==> config.mk <==
export PLATFORM = ihp-sg13g2
export DESIGN_NAME = uart_tx_rx_sched
export DESIGN_NICKNAME = d
export VERILOG_FILES = /design/src/rtl/uart_tx_rx_sched.sv
export SDC_FILE = /design/constraint.sdc
export NUM_CORES = 1
export LEC_CHECK = 0
export BUFFER_PORTS_ARGS = -buffer_cell sg13g2_buf_2
export CORE_MARGIN = 20
export CORE_UTILIZATION = 45
export DETAILED_ROUTE_END_ITERATION = 16
export PLACE_DENSITY = 0.91
export RECOVER_POWER = 100
export SLEW_MARGIN = 0
export SYNTH_ARGS = -nofsm -noshare
export SYNTH_HDL_FRONTEND = slang
export SYNTH_SLANG_ARGS = --single-unit
==> constraint.sdc <==
create_clock -name clk -period 1.62 [get_ports clk]
set_clock_uncertainty 0.05 [all_clocks]
set_input_delay 0.324 -clock clk [delete_from_list [all_inputs] [get_ports clk]]
set_output_delay 0.324 -clock clk [all_outputs]
set_load 0.03 [all_outputs]
==> src/rtl/uart_tx_rx_sched.sv <==
// Bus master for the UART register block: init BAUD/CTRL, poll STATUS,
// round-robin TX among requesters and drain RX bytes to a pulse output.
module uart_tx_rx_sched #(
  parameter int          N_REQ     = 4,
  parameter logic [31:0] BAUD_DIV  = 32'h1B8,
  parameter logic [31:0] CTRL_INIT = 32'h3
) (
  input  logic                 clk,
  input  logic                 rstn,
  input  logic [N_REQ-1:0]     req_valid,
  input  logic [8*N_REQ-1:0]   req_data,
  output logic [N_REQ-1:0]     req_ready,
  output logic                 rx_valid,
  output logic [7:0]           rx_data,
  output logic                 u_we,
  output logic [7:0]           u_waddr,
  output logic [31:0]          u_wdata,
  output logic [7:0]           u_raddr,
  input  logic [31:0]          u_rdata,
  output logic                 init_done,
  output logic                 tx_busy
);

  localparam int IDX_W = (N_REQ > 1) ? $clog2(N_REQ) : 1;

  localparam logic [3:0] S_INIT_BAUD = 4'd0;
  localparam logic [3:0] S_INIT_CTRL = 4'd1;
  localparam logic [3:0] S_POLL      = 4'd2;
  localparam logic [3:0] S_POLL_WAIT = 4'd3;
  localparam logic [3:0] S_CHECK     = 4'd4;
  localparam logic [3:0] S_RX_ADDR   = 4'd5;
  localparam logic [3:0] S_RX_WAIT   = 4'd6;
  localparam logic [3:0] S_RX_CAP    = 4'd7;
  localparam logic [3:0] S_RX_CLR    = 4'd8;
  localparam logic [3:0] S_TX_WR     = 4'd9;
  localparam logic [3:0] S_GAP       = 4'd10;

  localparam logic [7:0] A_CTRL   = 8'h00;
  localparam logic [7:0] A_STATUS = 8'h04;
  localparam logic [7:0] A_BAUD   = 8'h08;
  localparam logic [7:0] A_TXDATA = 8'h0C;
  localparam logic [7:0] A_RXDATA = 8'h10;

  logic [3:0]       state_reg;
  logic [IDX_W-1:0] rr_reg;
  logic             rx_pend_clr_reg;

  logic [IDX_W-1:0] grant_idx;
  logic             grant_found;
  logic [7:0]       grant_data;
  int               cand;

  // Rotating search starting just after the last granted requester.
  always_comb begin
    grant_idx   = rr_reg;
    grant_found = 1'b0;
    cand        = 0;
    for (int i = 1; i <= N_REQ; i++) begin
      cand = int'(rr_reg) + i;
      if (cand >= N_REQ) cand = cand - N_REQ;
      if (!grant_found && req_valid[IDX_W'(cand)]) begin
        grant_found = 1'b1;
        grant_idx   = IDX_W'(cand);
      end
    end
  end

  assign grant_data = req_data[int'(grant_idx)*8 +: 8];

  logic st_busy;
  logic st_rxov;
  assign st_busy = u_rdata[0];
  assign st_rxov = u_rdata[1];

  always_ff @(posedge clk or negedge rstn) begin
    if (!rstn) begin
      state_reg       <= S_INIT_BAUD;
      rr_reg          <= IDX_W'(N_REQ - 1);
      rx_pend_clr_reg <= 1'b0;
      u_we            <= 1'b0;
      u_waddr         <= 8'h00;
      u_wdata         <= 32'h0;
      u_raddr         <= A_STATUS;
      req_ready       <= '0;
      rx_valid        <= 1'b0;
      rx_data         <= 8'h00;
      init_done       <= 1'b0;
      tx_busy         <= 1'b0;
    end else begin
      u_we      <= 1'b0;
      req_ready <= '0;
      rx_valid  <= 1'b0;
      case (state_reg)
        S_INIT_BAUD: begin
          u_we      <= 1'b1;
          u_waddr   <= A_BAUD;
          u_wdata   <= BAUD_DIV;
          state_reg <= S_INIT_CTRL;
        end
        S_INIT_CTRL: begin
          u_we      <= 1'b1;
          u_waddr   <= A_CTRL;
          u_wdata   <= CTRL_INIT;
          init_done <= 1'b1;
          state_reg <= S_POLL;
        end
        S_POLL: begin
          u_raddr   <= A_STATUS;
          state_reg <= S_POLL_WAIT;
        end
        S_POLL_WAIT: state_reg <= S_CHECK;
        S_CHECK: begin
          if (st_rxov && !rx_pend_clr_reg) begin
            state_reg <= S_RX_ADDR;
          end else if (!st_busy && rx_pend_clr_reg) begin
            tx_busy   <= 1'b0;
            state_reg <= S_RX_CLR;
          end else if (!st_busy && (|req_valid)) begin
            state_reg <= S_TX_WR;
          end else begin
            tx_busy   <= st_busy;
            state_reg <= S_POLL;
          end
        end
        S_RX_ADDR: begin
          u_raddr   <= A_RXDATA;
          state_reg <= S_RX_WAIT;
        end
        S_RX_WAIT: state_reg <= S_RX_CAP;
        S_RX_CAP: begin
          rx_data         <= u_rdata[7:0];
          rx_valid        <= 1'b1;
          rx_pend_clr_reg <= 1'b1;
          state_reg       <= S_POLL;
        end
        // Only reached with the TX busy bit read as 0, so no tx-done pulse is lost.
        S_RX_CLR: begin
          u_we            <= 1'b1;
          u_waddr         <= A_STATUS;
          u_wdata         <= 32'h0;
          rx_pend_clr_reg <= 1'b0;
          state_reg       <= S_POLL;
        end
        S_TX_WR: begin
          if (grant_found) begin
            u_we      <= 1'b1;
            u_waddr   <= A_TXDATA;
            u_wdata   <= {24'h0, grant_data};
            req_ready <= N_REQ'(1) << grant_idx;
            rr_reg    <= grant_idx;
            tx_busy   <= 1'b1;
            state_reg <= S_GAP;
          end else begin
            // Requester withdrew its byte: skip the write and keep polling.
            state_reg <= S_POLL;
          end
        end
        S_GAP:   state_reg <= S_POLL;
        default: state_reg <= S_INIT_BAUD;
      endcase
    end
  end

endmodule

==> key figures, run 1 <==
Status
  – Status: finished, final reports clean

CTS
  – Clock buffer depth: 2
  – Post-cts resize count: 0
  – Setup bufs post-CTS: 0
  – Reg clk slew, reported paths: ~0.040 ns
  – TritonCTS clock tree: done
  – CTS Buf Count: 9
  – Clock Sink Count: 36
  – Clock root buffer: buf_4
  – CTS HTree Levels: 3
  – Clock Latency Late Sink: 0.22 ns
  – Hold_buf cts: 0

Run
  – Max_cap viols: 0

Setup path
  – CP Launch Type: register
  – CP Data Arrival Time: approximately 1.4 ns
  – CP max-delay cell: buf_1
  – CP Capture Type: register
  – Cell Chain, Critical Path: nor2_1 > buf_1 > inv_1 > nor3_1 > buf_1 > and3_1
  – Crit Path Max Fanout: 8
  – WS Path Type: reg2reg
  – CP required: 1.68 ns
  – CP peak stage delay: about 0.22 ns
  – Most used cell, CP: buf_1

Yosys
  – Avg Inst Size Synth: 16.86 um^2
  – Post-synth top cells: buf_1 (36), dfrbpq_1 (36), a21oi_1 (19), nand2_1 (19), o21ai_1 (13)
  – Top post-synthesis cells by area: dfrbpq_1 (45%), buf_1 (6.7%), mux4_1 (5.9%)
  – Ys Warns: 1
  – Synth unique cells: 32
  – Synth Instances: 230
  – Synth Flop Type: dfrbpq_1
  – Sequential share of the synthesized area: 0.4548
  – Synthesized flop and latch total: 36
  – Post-synth top area share: 0.4548
  – Post-synth top area cell: dfrbpq_1
  – Cell Area, Synth: ~3900 um^2

Power and ir drop
  – Maximum vdd ir drop: ~3.7 mV
  – PD cells: ~800 nW/um^2
  – Final Total Pwr: around 3.7 mW
  – Leak Pwr: between 200 and 250 nW

Global route
  – Antenna violations before repair: 0
  – Largest net degree at the start of global routing: 9
  – First-pass GRT wire length: around 13000 um
  – Total gr overflow: 0
  – Vias in the first global route: approximately 1900
  – GRT Overall Usage: 0.06826

Timing
  – RSZ-0062 raised after global routing: no
  – Final Cycle Share: 0.8230
  – Final number of setup-violating endpoints: 0
  – Final Hold Viols: 0
  – Max-fanout violation count: 0
  – Max-slew headroom: 0.8664
  – Tightest Pin Transition: approximately 0.34 ns
  – Setup_tns: 0 ns
  – Max Slew Vio Count: 0
  – Minimum clock period: roughly 1.3 ns
  – Fmax: roughly 750 MHz

Detailed routing
  – Initial drt markers: 70
  – Vias per Instance: around 5.5
  – Routed vias: approximately 1800
  – Antenna-violating nets left: 0
  – Wirelength per Cell: ~27 um
  – Drt total wl: 8806 um
  – Drt first pass iters: 4
  – Residual DRC: 0

Placed design
  – Post-placement cell area: ~4600 um^2
  – IO buf count: 74
  – Dpl hpwl: about 7300 um
  – Post-Place Cells: 318
  – Final Wtd Congestion: 0.6020

Layout
  – Share of cells above drive strength 1: 0.1752
  – Multi-input gate area: about 1600 um^2
  – Area grow syn2layout: 20.26%
  – Most flop-heavy register: u_wdata
  – Layout fillers: approximately 450
  – Nets: 399
  – Ant. Diodes: 0
  – Fin area: 4663 um^2
  – Largest regs: u_wdata: 9 flops, rx_data: 8 flops
  – Register cell area after layout: approximately 1800 um^2
  – Max reg flops: 9
  – Fin cells: ~330
  – Post-layout util: 0.5790

Floorplan
  – Number of top-level pins: approximately 130
  – N_taps: 0
  – Die Y: roughly 130 um
  – Die footprint: between 15000 and 20000 um^2
  – Initial Util: 0.4814
  – FP Rows: 23
  – Die W: 132.8 um
  – Core box area: just over 8000 um^2

Hold path
  – HP Class: reg2reg
-- final cells by class --
cell class | instances | share of cell area
timing repair buffer | 100 | 0.1759
clock buffer | 9 | 0.02802
tie | 35 | 0.05447
multi-input combinational | 140 | 0.3506
clock inverter | 4 | 0.004669
sequential | 36 | 0.3782
inverter | 7 | 0.008171
-- path summary, 6_finish.rpt --
check                                        from                      to  slack, ns  cells after the start
setup reg to reg           state_reg[1]$_DFF_PN0_  req_ready[3]$_DFF_PN0_       0.29                      6
min in group asynchronous                    rstn  rx_data[3]$_DFFE_PN0P_       0.34                      1
setup / recovery           state_reg[1]$_DFF_PN0_  req_ready[3]$_DFF_PN0_       0.29                      6
max in group asynchronous                    rstn  rx_data[2]$_DFFE_PN0P_       0.88                      2
hold reg to reg             init_done$_DFFE_PN0P_   init_done$_DFFE_PN0P_       0.24                      1
hold / removal              init_done$_DFFE_PN0P_   init_done$_DFFE_PN0P_       0.24                      1
-- through the flow --
stage | hold slack [ns] | worst slack [ns]
detailed placement | 0.2257 | 0.1376
global placement | 0.2235 | 0.1381
global route | 0.2322 | 0.1319
finish | 0.2353 | 0.2868
CTS | 0.2376 | 0.3012
floorplan | 0.2218 | 0.3310
-- kinds of logic (layout without fill, tap and decap cells) --
family | count (synthesis) | count (layout) | synth area share
AND/OR/NAND/NOR | 77 | 77 | 0.1933
buffers and inverters | 53 | 120 | 0.1189
AO/OA/AOI/OAI | 46 | 46 | 0.1217
flip-flops | 36 | 36 | 0.4548
multiplexers | 16 | 16 | 0.1058
other | 1 | 35 | 0.001872
XOR/XNOR | 1 | 1 | 0.003744
-- critical path: cells and delay by family (launching register included) --
family,cells,cell delay (ns)
AND/OR/NAND/NOR,3,0.52
flip-flops,1,0.18
buffers and inverters,3,0.46
-- placed cells by master, fill, tap and decap left out, drive strengths merged, types with 3 or more instances in the layout --
cell      n
buf     109
dfrbpq   36
tielo    35
nand2    21
a21oi    20
o21ai    13
a21o     12
inv      11
nor3     11
mux2     10
nor2      9
and4      8
nand2b    7
mux4      6
nor4      5
nor2b     4
and3      4
and2      3
-- metal layers --
metal / vias to the layer above / routed length (um) / part of all wire / global-route usage
Metal4: 0 / 114 / 0.013 / 0
Metal1: 966 / - / - / -
Metal5: - / 0 / 0 / 0
Metal3: 26 / 3927 / 0.45 / 0.1071
Metal2: 836 / 4765 / 0.54 / 0.1744
-- where the power goes --
group	internal, mW	total, mW	switching (mW)
Combinational	0.659	1.52	0.866
Clock	0.210	0.410	0.199
Sequential	1.68	1.81	0.127
Total	2.55	3.74	1.19
Note: power is estimated with default switching activity, not from simulation.
==> run 2: changes to the inputs <==
==> constraint.sdc (replaced) <==
create_clock -name clk -period 1.3 [get_ports clk]
set_clock_uncertainty 0.05 [all_clocks]
set_input_delay 0.26 -clock clk [delete_from_list [all_inputs] [get_ports clk]]
set_output_delay 0.26 -clock clk [all_outputs]
set_load 0.03 [all_outputs]
==> run 2 against run 1 <==
Register-to-register slack got worse by 0.21 ns. Worst setup slack got worse by 0.21 ns. Final area increased by 0.82%. Die area unchanged. Sequential cell count unchanged. Sequential share of layout area decreased by 0.31 points. Power increased by 26%. Combinational power increased by 28%.
==> key figures, run 2 (synthesis gave the netlist of run 1 again) <==
Status
  – Status: finished, final reports clean (unchanged)

Placed design
  – Dpl hpwl: 7425 um (was 7349 um)
  – IO buf count: 74 (unchanged)
  – Final Wtd Congestion: 0.6049 (was 0.6020)

Power and ir drop
  – PD cells: 1005 nW/um^2 (was 803.0 nW/um^2)
  – Final Total Pwr: 4.725 mW (was 3.745 mW)
  – Leak Pwr: 227.7 nW (was 233.5 nW)
  – Maximum vdd ir drop: 10.29 mV (was 3.719 mV)

Layout
  – Nets: 399 (unchanged)
  – Ant. Diodes: 0 (unchanged)
  – Largest regs: u_wdata: 9 flops, rx_data: 8 flops (unchanged)
  – Commonest cells after routing, fill and taps aside: buf_1 (53), buf_2 (44), dfrbpq_1 (36) (was buf_1 (56), buf_2 (43), dfrbpq_1 (36))
  – Post-layout util: 0.5837 (was 0.5790)
  – Most flop-heavy register: u_wdata (unchanged)
  – Commonest non-fill, non-tap cell in the layout: buf_1 (unchanged)
  – Share of cells above drive strength 1: 0.1843 (was 0.1752)
  – Area grow syn2layout: 21.24% (was 20.26%)
  – Max reg flops: 9 (unchanged)

Detailed routing
  – Drt total wl: 8827 um (was 8806 um)
  – Vias per Instance: 5.625 (was 5.523)
  – Antenna-violating nets left: 0 (unchanged)
  – Drt first pass iters: 4 (unchanged)
  – Wirelength per Cell: 26.67 um (was 26.60 um)
  – Routed vias: 1862 (was 1828)
  – Initial drt markers: 166 (was 70)
  – Residual DRC: 0 (unchanged)

Setup path
  – Crit Path Max Fanout: 6 (was 8)
  – CP endpoint: u_wdata[4]$_DFFE_PN0P_ (was req_ready[3]$_DFF_PN0_)
  – Crit. Startpoint: rr_reg[1]$_DFFE_PN1P_ (was state_reg[1]$_DFF_PN0_)
  – CP peak stage delay: 0.23 ns (was 0.22 ns)
  – CP Launch Type: register (unchanged)
  – CP Capture Type: register (unchanged)
  – Number of cells on the worst reg-to-reg path: 6 (unchanged)
  – Reg2reg start: rr_reg[1]$_DFFE_PN1P_ (was state_reg[1]$_DFF_PN0_)
  – CP required: 1.36 ns (was 1.68 ns)
  – CP max-delay cell: dfrbpq_1 (was buf_1)
  – WS Path Type: reg2reg (unchanged)
  – Cell Chain, Critical Path: inv_1 > a21oi_1 > nor3_2 > buf_8 > mux4_1 > a21o_1 (was nor2_1 > buf_1 > inv_1 > nor3_1 > buf_1 > and3_1)
  – RR Endpoint: u_wdata[4]$_DFFE_PN0P_ (was req_ready[3]$_DFF_PN0_)
  – R2r setup slk: 0.07 ns (was 0.29 ns)
  – CP Data Arrival Time: 1.29 ns (was 1.39 ns)

CTS
  – Setup bufs post-CTS: 0 (unchanged)
  – Clock Sink Count: 36 (unchanged)
  – CTS Buf Count: 9 (unchanged)
  – TritonCTS clock tree: done (unchanged)
  – Post-cts resize count: 0 (unchanged)
  – Clock Latency Late Sink: 0.22 ns (about the same)
  – Reg clk slew, reported paths: 0.04 ns (about the same)
  – Clock root buffer: buf_4 (unchanged)
  – Clock buffer depth: 2 (unchanged)
  – Hold_buf cts: 0 (unchanged)
  – CTS HTree Levels: 3 (unchanged)

Timing
  – Tightest Pin Transition: 0.3811 ns (was 0.3351 ns)
  – Final number of setup-violating endpoints: 0 (unchanged)
  – Setup_tns: 0 ns (unchanged)
  – Minimum clock period: 1.228 ns (was 1.333 ns)
  – Max-slew headroom: 0.8480 (was 0.8664)
  – RSZ-0062 raised after global routing: no (unchanged)
  – Final Hold Viols: 0 (unchanged)
  – Max Slew Vio Count: 0 (unchanged)
  – Fmax: 814.2 MHz (was 750.1 MHz)
  – Max-fanout violation count: 0 (unchanged)
  – Final Cycle Share: 0.9448 (was 0.8230)
  – Min Hold Slack: 0.1816 ns (was 0.2353 ns)

Floorplan
  – Die footprint: 17640 um^2 (unchanged)
  – Die Y: 132.8 um (unchanged)
  – Die W: 132.8 um (unchanged)
  – N_taps: 0 (unchanged)
  – Initial Util: 0.4814 (unchanged)
  – FP Rows: 23 (unchanged)
  – Core box area: 8054 um^2 (unchanged)
  – Number of top-level pins: 134 (unchanged)

Run
  – Max_cap viols: 0 (unchanged)

Global route
  – Largest net degree at the start of global routing: 9 (unchanged)
  – First-pass GRT wire length: 12940 um (was 13070 um)
  – GRT Overall Usage: 0.06774 (was 0.06826)
  – Vias in the first global route: 1895 (was 1894)
  – Total gr overflow: 0 (unchanged)
  – Antenna violations before repair: 0 (unchanged)

Hold path
  – HP Class: in2reg (was reg2reg)
[run 2: stage by stage]
| stage | std cells | setup slack, ns | instance area [um^2] |
|---|---|---|---|
| after floorplan | 264 | 0.07497 | 4124 |
| after global placement | 318 | 0.03333 | 4627 |
| after detailed placement | 318 | 0.004018 | 4627 |
| after CTS | 331 | 0.07516 | 4779 |
| after global routing | 331 | 0.01565 | 4701 |
| final | 331 | 0.07179 | 4701 |
[run 2: critical path, delay by kind of cell, from the launching register on]
kind            cells  cell delay, ns
mux                 1            0.23
simple gates        1            0.14
flops               1            0.23
buf+inv             2            0.26
compound gates      2            0.20
[run 2: report_power, final]
| part | switching [mW] | internal [mW] |
|---|---|---|
| logic | 1.08 | 0.864 |
| clock network | 0.254 | 0.262 |
| registers | 0.164 | 2.10 |
| total | 1.50 | 3.22 |
[run 2: cell type report]
class	instances	area (um^2)
tie	35	254.0
fill	467	3353
clock inverter	4	21.77
clock buffer	9	130.6
sequential	36	1764
timing repair buffer	100	854.6
inverter	7	38.10
multi-input combinational	140	1638
[run 2: how the worst min path moves through the flow]
stage,slack [ns],startpoint,to,depth (start not counted)
6_report,0.18,u_rdata[5],rx_data[5]$_DFFE_PN0P_,2
5_1_grt,0.16,u_rdata[7],rx_data[7]$_DFFE_PN0P_,2
4_1_cts,0.18,u_rdata[5],rx_data[5]$_DFFE_PN0P_,2
3_5_place_dp,0.23,init_done$_DFFE_PN0P_,init_done$_DFFE_PN0P_,1
3_3_place_gp,0.22,u_waddr[2]$_DFFE_PN0P_,u_waddr[2]$_DFFE_PN0P_,2
2_1_floorplan,0.22,u_raddr[2]$_DFFE_PN1P_,u_raddr[2]$_DFFE_PN1P_,2
[run 2: routing by layer]
metal	vias up	GRT usage	wire length, um
Metal1	977	-	-
Metal2	858	0.1680	4576
Metal3	27	0.1101	4107
Metal4	0	0	142
Metal5	-	0	0
